## config.mk

```make
export PLATFORM = asap7
export DESIGN_NAME = adpll_lock_detector
export DESIGN_NICKNAME = d
export VERILOG_FILES = /design/src/rtl/adpll_lock_detector.sv
export SDC_FILE = /design/constraint.sdc
export NUM_CORES = 1
export LEC_CHECK = 0
export BUFFER_PORTS_ARGS = -buffer_cell BUFx4_ASAP7_75t_R
export CORE_ASPECT_RATIO = 0.7
export CORE_MARGIN = 2.5
export CORE_UTILIZATION = 25
export CORNER = BC
export CTS_BUF_LIST = BUFx16f_ASAP7_75t_R
export DETAILED_ROUTE_END_ITERATION = 10
export GPL_TIMING_DRIVEN = 1
export PLACE_DENSITY_LB_ADDON = 0.08
export RECOVER_POWER = 50
export REMOVE_ABC_BUFFERS = 1
export SLEW_MARGIN = 30
export SYNTH_ARGS = -nofsm -noshare
export SYNTH_HDL_FRONTEND = slang
export SYNTH_SLANG_ARGS = --single-unit
```

## constraint.sdc

```tcl
# times in ps, capacitances in fF
create_clock -name fpga_clk_i -period 226 [get_ports fpga_clk_i]
set_input_delay 0 -clock fpga_clk_i [delete_from_list [all_inputs] [get_ports fpga_clk_i]]
set_output_delay 0 -clock fpga_clk_i [all_outputs]
set_load 0.5 [all_outputs]
```

## src/rtl/adpll_lock_detector.sv

```systemverilog
// rtl/adpll_lock_detector.sv - ADPLL phase-error lock detector with hysteresis, loss counter and reference watchdog
// Optional DCO control-code span statistics enabled by defining ADPLL_LOCK_DCO_STATS_EN.
module adpll_lock_detector #(
  parameter int LOCK_THRESH    = 2,
  parameter int UNLOCK_THRESH  = 6,
  parameter int LOCK_COUNT     = 16,
  parameter int UNLOCK_COUNT   = 4,
  parameter int TIMEOUT_CYCLES = 128
) (
  input  logic        fpga_clk_i,
  input  logic        reset_ni,
  input  logic        enable_i,
  input  logic [7:0]  error_i,
  input  logic        error_valid_i,
  input  logic [8:0]  dco_cc_i,
  output logic        locked_o,
  output logic [1:0]  state_o,
  output logic [7:0]  loss_count_o,
  output logic        timeout_o
`ifdef ADPLL_LOCK_DCO_STATS_EN
  ,
  output logic [9:0]  dco_span_o
`endif
);

  typedef enum logic [1:0] {
    UNLOCKED = 2'd0,
    ACQUIRE  = 2'd1,
    LOCKED   = 2'd2,
    SLIP     = 2'd3
  } state_e;

  localparam logic [6:0]  LOCK_TH   = 7'(LOCK_THRESH);
  localparam logic [6:0]  UNLOCK_TH = 7'(UNLOCK_THRESH);
  localparam logic [7:0]  LOCK_N    = 8'(LOCK_COUNT);
  localparam logic [7:0]  UNLOCK_N  = 8'(UNLOCK_COUNT);
  localparam logic [15:0] TIMEOUT_N = 16'(TIMEOUT_CYCLES);

  state_e      state_q, state_d;
  logic [7:0]  run_cnt_q, run_cnt_d;
  logic [15:0] idle_cnt_q, idle_cnt_d;
  logic [7:0]  loss_cnt_q, loss_cnt_d;
  logic        timeout_q, timeout_d;

  logic [7:0]  neg_e;
  logic [6:0]  abs_e;
  logic        in_lock;
  logic        is_slip;
  logic [7:0]  run_inc;
  logic [15:0] idle_inc;
  logic        lose;

  // -128 has no positive 8-bit counterpart, so its magnitude clamps to 127.
  always_comb begin
    neg_e   = 8'd0 - error_i;
    abs_e   = error_i[7] ? (neg_e[7] ? 7'h7f : neg_e[6:0]) : error_i[6:0];
    in_lock = (abs_e <= LOCK_TH);
    is_slip = (abs_e > UNLOCK_TH);
  end

  always_comb begin
    state_d    = state_q;
    run_cnt_d  = run_cnt_q;
    idle_cnt_d = idle_cnt_q;
    loss_cnt_d = loss_cnt_q;
    timeout_d  = timeout_q;
    lose       = 1'b0;
    run_inc    = run_cnt_q + 8'd1;
    idle_inc   = idle_cnt_q + 16'd1;

    if (!enable_i) begin
      state_d    = UNLOCKED;
      run_cnt_d  = 8'd0;
      idle_cnt_d = 16'd0;
    end else if (error_valid_i) begin
      idle_cnt_d = 16'd0;
      timeout_d  = 1'b0;
      case (state_q)
        UNLOCKED: begin
          if (in_lock) begin
            state_d   = ACQUIRE;
            run_cnt_d = 8'd1;
          end
        end
        ACQUIRE: begin
          if (!in_lock) begin
            state_d   = UNLOCKED;
            run_cnt_d = 8'd0;
          end else if (run_inc == LOCK_N) begin
            state_d   = LOCKED;
            run_cnt_d = 8'd0;
          end else begin
            run_cnt_d = run_inc;
          end
        end
        LOCKED: begin
          if (is_slip) begin
            state_d   = SLIP;
            run_cnt_d = 8'd1;
          end
        end
        SLIP: begin
          if (!is_slip) begin
            state_d   = LOCKED;
            run_cnt_d = 8'd0;
          end else if (run_inc == UNLOCK_N) begin
            state_d   = UNLOCKED;
            run_cnt_d = 8'd0;
            lose      = 1'b1;
          end else begin
            run_cnt_d = run_inc;
          end
        end
        default: begin
          state_d   = UNLOCKED;
          run_cnt_d = 8'd0;
        end
      endcase
    end else if (idle_cnt_q != TIMEOUT_N) begin
      // The idle counter parks at the limit so the timeout event fires only once.
      idle_cnt_d = idle_inc;
      if (idle_inc == TIMEOUT_N) begin
        state_d   = UNLOCKED;
        run_cnt_d = 8'd0;
        timeout_d = 1'b1;
        lose      = (state_q == LOCKED) || (state_q == SLIP);
      end
    end

    if (lose && (loss_cnt_q != 8'hff)) begin
      loss_cnt_d = loss_cnt_q + 8'd1;
    end
  end

  always_ff @(posedge fpga_clk_i) begin
    if (!reset_ni) begin
      state_q    <= UNLOCKED;
      run_cnt_q  <= 8'd0;
      idle_cnt_q <= 16'd0;
      loss_cnt_q <= 8'd0;
      timeout_q  <= 1'b0;
    end else begin
      state_q    <= state_d;
      run_cnt_q  <= run_cnt_d;
      idle_cnt_q <= idle_cnt_d;
      loss_cnt_q <= loss_cnt_d;
      timeout_q  <= timeout_d;
    end
  end

  assign state_o      = state_q;
  assign locked_o     = (state_q == LOCKED) || (state_q == SLIP);
  assign loss_count_o = loss_cnt_q;
  assign timeout_o    = timeout_q;

`ifdef ADPLL_LOCK_DCO_STATS_EN
  logic [8:0] dco_min_q, dco_min_d;
  logic [8:0] dco_max_q, dco_max_d;
  logic [9:0] dco_span_q, dco_span_d;

  always_comb begin
    dco_min_d = dco_min_q;
    dco_max_d = dco_max_q;
    if (enable_i && error_valid_i) begin
      if ((state_q == ACQUIRE) && (state_d == LOCKED)) begin
        dco_min_d = dco_cc_i;
        dco_max_d = dco_cc_i;
      end else if ((state_q == LOCKED) || (state_q == SLIP)) begin
        if ($signed(dco_cc_i) < $signed(dco_min_q)) dco_min_d = dco_cc_i;
        if ($signed(dco_cc_i) > $signed(dco_max_q)) dco_max_d = dco_cc_i;
      end
    end
    // max >= min always holds, so the sign-extended difference is non-negative.
    dco_span_d = {dco_max_d[8], dco_max_d} - {dco_min_d[8], dco_min_d};
  end

  always_ff @(posedge fpga_clk_i) begin
    if (!reset_ni) begin
      dco_min_q  <= 9'd0;
      dco_max_q  <= 9'd0;
      dco_span_q <= 10'd0;
    end else begin
      dco_min_q  <= dco_min_d;
      dco_max_q  <= dco_max_d;
      dco_span_q <= dco_span_d;
    end
  end

  assign dco_span_o = dco_span_q;
`else
  logic unused_dco;
  assign unused_dco = ^dco_cc_i;
`endif

endmodule

```

==> results.sh, run 1 <==
export IMPL_firstDrtPassIters=4
export IMPL_maxSlewViolCount=0
export IMPL_std_cell_rows=33
export IMPL_drv_cap=0
export IMPL_syn_to_final_growth_pct=27.5
export IMPL_skew_ps=2.28
export IMPL_wl_m2_um=322
export IMPL_drt_wirelength_per_cell_um=1.79
export IMPL_grt_pass1_wl_um=1050
export IMPL_tritoncts="built"
export IMPL_overflow=0
export IMPL_grt_pass1_vias=2106
export IMPL_holdCritPathClass="in2reg"
export IMPL_cp_required_ps=248
export IMPL_finalPower_uw=586
export IMPL_clock_sinks=35
export IMPL_syn_area_um2=30.6
export IMPL_drtAntennaViolNets=0
export IMPL_path_class="reg2reg"
export IMPL_htree_num_levels=2
export IMPL_netlist_top_cells_area="DFFHQNx1, AND3x1, INVx1"
export IMPL_drtIter0Drc=49
export IMPL_cp_arrival_ps=255
export IMPL_stdcell_count=368
export IMPL_violations="negative hold slack, negative setup slack"
export IMPL_fin_crit_sh_pct=103
export IMPL_grt_total_usage_pct=3.12
export IMPL_outcome="finished with violations"
export IMPL_coreArea_um2=117
export IMPL_syn_avg_cell_area_um2=0.125
export IMPL_vias=2318
export IMPL_synth_top_area_cell="DFFHQNx1"
export IMPL_hold_depth=2
export IMPL_p_int_uw=459
export IMPL_peakVddDrop_uv=3840
export IMPL_start_util_pct=26.1
export IMPL_setup_ws_ps=-7.69
export IMPL_rsz0062_at_grt="true"
export IMPL_nets=322
export IMPL_drcViolationCount=0
export IMPL_seq_area_frac_synth_pct=33.3
export IMPL_place_area_um2=36.4
export IMPL_end_kind="flop"
export IMPL_clkTransAtPathRegs_ps=8
export IMPL_postSynthCellCount=244
export IMPL_power_frac_clock_pct=52.9
export IMPL_slowest_delay_ps=37
export IMPL_power_switching_uw=127
export IMPL_die_w_um=18.2
export IMPL_place_ws_ps=-23.0
export IMPL_p_seq_share_pct=40.4
export IMPL_async_flop_share_pct=0
export IMPL_port_buffers=23
export IMPL_synthFlopType="DFFHQNx1"
export IMPL_maxUsedRoutingLayer="M5"
export IMPL_post_route_util_pct=33.2
export IMPL_hold_buffers=3
export IMPL_cp_max_fo=7
export IMPL_die_h_um=14.3
export IMPL_ys_warn_count=1
export IMPL_drive_gt1_share_pct=42.7
export IMPL_boundaryPins=33
export IMPL_root_buffer="BUFx16f"
export IMPL_route_m3_wl_um=266
export IMPL_combPwrFrac_pct=6.7
export IMPL_p_leak_nw=28.2
export IMPL_r2r_cells=9
export IMPL_grt_max_degree=16
export IMPL_die_area_um2=260
export IMPL_max_freq_mhz=4280
export IMPL_clk_path_buf_depth=2
export IMPL_numCtsBuffers=5
export IMPL_nFillCells=588
export IMPL_finalSetupViolCount=15
export IMPL_gp_congestion=0.518
export IMPL_switching_share_pct=21.7
export IMPL_slew_headroom_pct=82.9
export IMPL_drt_total_wl_um=660
export IMPL_worst_path_max_delay_cell="DFFHQNx1"
export IMPL_placed_cells=351
export IMPL_vias_per_cell=6.30
export IMPL_hold_viol=7
export IMPL_synthDominantCellAreaShare_pct=33.3
export IMPL_powerDensity_nw_per_um2=15000
export IMPL_clk_latency_ps=32
export IMPL_final_cell_area_um2=39.0
export IMPL_hold_ws_ps=-8.61
export IMPL_ys_types=38
export IMPL_ys_ff_latch=35
export IMPL_wl_m4_um=46
export IMPL_crit_path_start_kind="flop"
export IMPL_dpl_hpwl_um=509
export IMPL_period_minus_slack_ps=234
export IMPL_diodes=0
export IMPL_path_cells="OR5x1 > BUFx3 > NOR2x2 > AND4x2 > OA21x2 > AO32x1 > BUFx6f > AO31x2 > AND3x2"
export IMPL_worstMarginPinSlew_ps=54.6
[cell type report]
class                      count  area, um^2  share of cell area, %
clock buffer                   5        1.60                   4.11
clock inverter                 3       0.160                  0.411
inverter                      35        1.55                   3.96
multi-input combinational    165        18.1                   46.3
sequential                    35        10.2                   26.2
tap                           66        1.92                   4.93
timing repair buffer          59        5.50                   14.1
[path summary, 6_finish.rpt]
kind | from | end | slack [ps]
max | idle_cnt_q[4] | loss_count_o[4] | -8
min | reset_ni | loss_count_o[3] | -9
max reg2reg | idle_cnt_q[4] | loss_count_o[4] | -8
min reg2reg | loss_count_o[7] | loss_count_o[7] | 37
[routing by layer]
metal / up-vias / track usage (%)
M3: 71 / 4.88
M6: 0 / 0
M1: 983 / -
M5: 0 / 1.20
M4: 26 / 1.69
M7: - / 0
M2: 1238 / 7.71
[cell usage in the layout, fill, tap and decap left out, drive strengths merged, types with 9 or more instances in the layout]
master / n
AO21: 10
OR3: 17
INV: 38
AND3: 27
AND2: 9
NAND2: 10
DFFHQN: 35
AO32: 10
BUF: 64
OR2: 11
[per-stage QoR]
step	hold WS [ps]	TNS [ps]
finish	-8.61	-76.7
global route	-8.57	-177
CTS	-9.94	-110
detailed placement	25.9	-296
global placement	26.3	-278
floorplan	-0.286	-594
[power by group through the flow]
| stage | combinational, mW | clock, mW | sequential, mW |
|---|---|---|---|
| floorplan | 0.0193 | 0 | 0.243 |
| global placement | 0.0369 | 0 | 0.242 |
| detailed placement | 0.0367 | 0 | 0.242 |
| CTS | 0.0386 | 0.313 | 0.237 |
| global route | 0.0413 | 0.322 | 0.236 |
| finish | 0.0392 | 0.310 | 0.237 |
[what timing repair did]
action | CTS | global route
gates cloned | 1 | 0
resized for setup | 1 | 0
setup buffers | 2 | 3
endpoints found under the setup margin | 18 | 18
endpoints found under the hold margin | 10 | 7
pin swaps | 23 | 9
[worst max-delay path, delay by kind of cell (launching register included)]
family | cells | cell delay (ps)
compound gates | 3 | 62
flops | 1 | 37
simple gates | 4 | 89
buf+inv | 2 | 34
[cells in the mapped netlist, types with 5 or more instances]
master and instances:
DFFHQNx1 35, INVx1 33, AND3x1 20, OR3x1 13
AO21x1 10, AO32x1 10, NAND2x1 10, AND2x2 9
NOR2x1 8, AND3x2 7, OR2x2 7, AO31x2 6
BUFx2 6, OA21x2 6, OAI21x1 6, AOI21x1 5
OA211x2 5, OR4x1 5
[cell families (layout without fill, tap and decap cells)]
group	Yosys count	count (layout)	synth area share [%]
AO/OA/AOI/OAI	53	54	21.9
flip-flops	35	35	33.3
buffers and inverters	45	102	8.24
AND/OR/NAND/NOR	105	105	33.3
XOR/XNOR	6	6	3.14
[flip-flops by register name, indices dropped and copies added (netlist names)]
signal and flops:
idle_cnt_q 16, loss_count_o 8, run_cnt_q 8, state_o 2, timeout_o 1
Power figures use the tool's default switching activity.
==> run 2, diff against run 1 <==
==> constraint.sdc (replaced) <==
# times in ps, capacitances in fF
create_clock -name fpga_clk_i -period 290 [get_ports fpga_clk_i]
set_input_delay 0 -clock fpga_clk_i [delete_from_list [all_inputs] [get_ports fpga_clk_i]]
set_output_delay 0 -clock fpga_clk_i [all_outputs]
set_load 0.5 [all_outputs]
==> run 2 against run 1 <==
The flow now finishes without violations. Utilization is 2.5 points lower. Non-clock buffer count fell by 30. Worst hold slack improved by 11 ps. Critical path type unchanged. Highest routed layer is now M6.
==> results.sh, run 2 (synthesis results as in run 1) <==
export IMPL_multi_input_area_um2=17.9
export IMPL_boundaryPins=33
export IMPL_diodes=0
export IMPL_cp_arrival_ps=286
export IMPL_p_int_uw=355
export IMPL_slew_headroom_pct=78.1
export IMPL_cp_required_ps=312
export IMPL_period_minus_slack_ps=264
export IMPL_drive_gt1_share_pct=35.8
export IMPL_clk_path_buf_depth=2
export IMPL_crit_start="idle_cnt_q[3]"
export IMPL_postCtsSetupRepairBufs=0
export IMPL_std_cell_rows=33
export IMPL_path_class="reg2reg"
export IMPL_switching_share_pct=21.6
export IMPL_path_depth=7
export IMPL_setup_ws_ps=25.9
export IMPL_r2r_end="run_cnt_q[5]"
export IMPL_outcome="complete, no violations"
export IMPL_max_freq_mhz=3790
export IMPL_drv_cap=0
export IMPL_cts_resized=0
export IMPL_rsz0062_at_grt="false"
export IMPL_slowest_delay_ps=44
export IMPL_firstDrtPassIters=4
export IMPL_r2r_cells=7
export IMPL_place_area_um2=34.3
export IMPL_maxSlewViolCount=0
export IMPL_clkTransAtPathRegs_ps=9
export IMPL_finalSetupViolCount=0
export IMPL_clk_latency_ps=33
export IMPL_crit_path_start_kind="flop"
export IMPL_clock_sinks=35
export IMPL_coreArea_um2=117
export IMPL_fin_crit_sh_pct=91.1
export IMPL_largest_register="idle_cnt_q"
export IMPL_critical_path_buf_inv_count=0
export IMPL_drcViolationCount=0
export IMPL_holdCritPathClass="in2reg"
export IMPL_end_kind="flop"
export IMPL_hold_buffers=2
export IMPL_grt_pass1_wl_um=1000
export IMPL_totalNegativeSetupSlack_ps=0
export IMPL_drtIter0Drc=56
export IMPL_worst_path_max_delay_cell="DFFHQNx1"
export IMPL_path_cells="OR5x1 > OR4x1 > OA21x2 > OA21x2 > OAI22x1 > AO32x1 > OA21x2"
export IMPL_htree_num_levels=2
export IMPL_cp_max_fo=12
export IMPL_endpoint="run_cnt_q[5]"
export IMPL_peakVddDrop_uv=3550
export IMPL_nFillCells=573
export IMPL_combPwrFrac_pct=6.0
export IMPL_root_buffer="BUFx16f"
export IMPL_grt_max_degree=16
export IMPL_power_switching_uw=97.9
export IMPL_p_leak_nw=23.9
export IMPL_drtAntennaViolNets=0
export IMPL_start_util_pct=26.1
export IMPL_place_ws_ps=25.2
export IMPL_port_buffers=23
export IMPL_rrSetupSlack_ps=26
export IMPL_skew_ps=2.19
export IMPL_numCtsBuffers=5
export IMPL_p_seq_share_pct=40.7
export IMPL_tritoncts="built"
export IMPL_powerDensity_nw_per_um2=12600
export IMPL_finalPower_uw=453
export IMPL_drt_wirelength_per_cell_um=1.88
export IMPL_hold_viol=0
export IMPL_stdcell_count=337
export IMPL_die_area_um2=260
export IMPL_die_w_um=18.2
export IMPL_dpl_hpwl_um=478
export IMPL_ff_latch_area_um2=10.2
export IMPL_overflow=0
export IMPL_largest_reg_flops=16
export IMPL_cp_top_family="compound AO/OA/AOI/OAI gates"
export IMPL_vias_per_cell=6.58
export IMPL_die_h_um=14.3
export IMPL_nets=291
export IMPL_gp_congestion=0.505
export IMPL_cp_common_cell="OA21x2"
export IMPL_drt_total_wl_um=635
export IMPL_grt_total_usage_pct=3.02
export IMPL_vias=2218
export IMPL_worstMarginPinSlew_ps=70.1
export IMPL_syn_to_final_growth_pct=17.9
export IMPL_rr_startpoint="idle_cnt_q[3]"
export IMPL_final_cell_area_um2=36.1
export IMPL_power_frac_clock_pct=53.2
export IMPL_grt_pass1_vias=2009
export IMPL_placed_cells=327
export IMPL_mostFrequentLayoutCells="INVx1, DFFHQNx1, BUFx4, AND3x1, OR3x1"
[run 2: cell count changes in the layout (fill, tap and decap cells not counted), sizes merged]
cell | previous run | this run
OAI22 | 2 | 1
BUF | 64 | 34
[run 2: how the worst min path moves through the flow]
stage	cells after the start	start	slack, ps	endpoint
after detailed placement	2	reset_ni	26	loss_count_o[4]
after CTS	3	error_valid_i	2	idle_cnt_q[1]
final	3	reset_ni	2	loss_count_o[1]
after floorplan	2	reset_ni	-0.3	loss_count_o[7]
after global placement	2	reset_ni	26	loss_count_o[1]
after global routing	3	reset_ni	3	loss_count_o[1]
[run 2: per-stage QoR]
| stage | utilization [%] | hold slack [ps] |
|---|---|---|
| floorplan | - | -0.286 |
| global placement | 29.2 | 26.3 |
| detailed placement | 29.2 | 26.2 |
| CTS | 30.8 | 1.80 |
| global route | 30.7 | 2.74 |
| finish | 30.7 | 2.24 |
[run 2: per-layer routing]
metal,routed length [um],global-route usage [%],part of all wire (%)
M7,0,0,0
M6,2,0,0.31
M5,29,1.41,4.6
M4,45,1.66,7.1
M3,260,4.72,41
M2,296,7.19,47
[run 2: power groups by stage]
stage	sequential (mW)	combinational (mW)	clock (mW)
CTS	0.185	0.0279	0.245
detailed placement	0.189	0.0273	0
floorplan	0.189	0.0150	0
global placement	0.189	0.0274	0
finish	0.185	0.0274	0.241
global route	0.184	0.0288	0.253
[run 2: worst min-delay path: stages]
cell	delay, ps
BUFx2	10
BUFx2	19
AND3x2	16
[run 2: area by class of cell]
type                    instances  share of cell area [%]
well taps                      66                    5.33
repair buffers                 29                    7.72
clock inverters                 3                   0.444
flip-flops and latches         35                    28.3
inverters                      35                    4.28
multi-input cells             164                    49.5
clock buffers                   5                    4.44
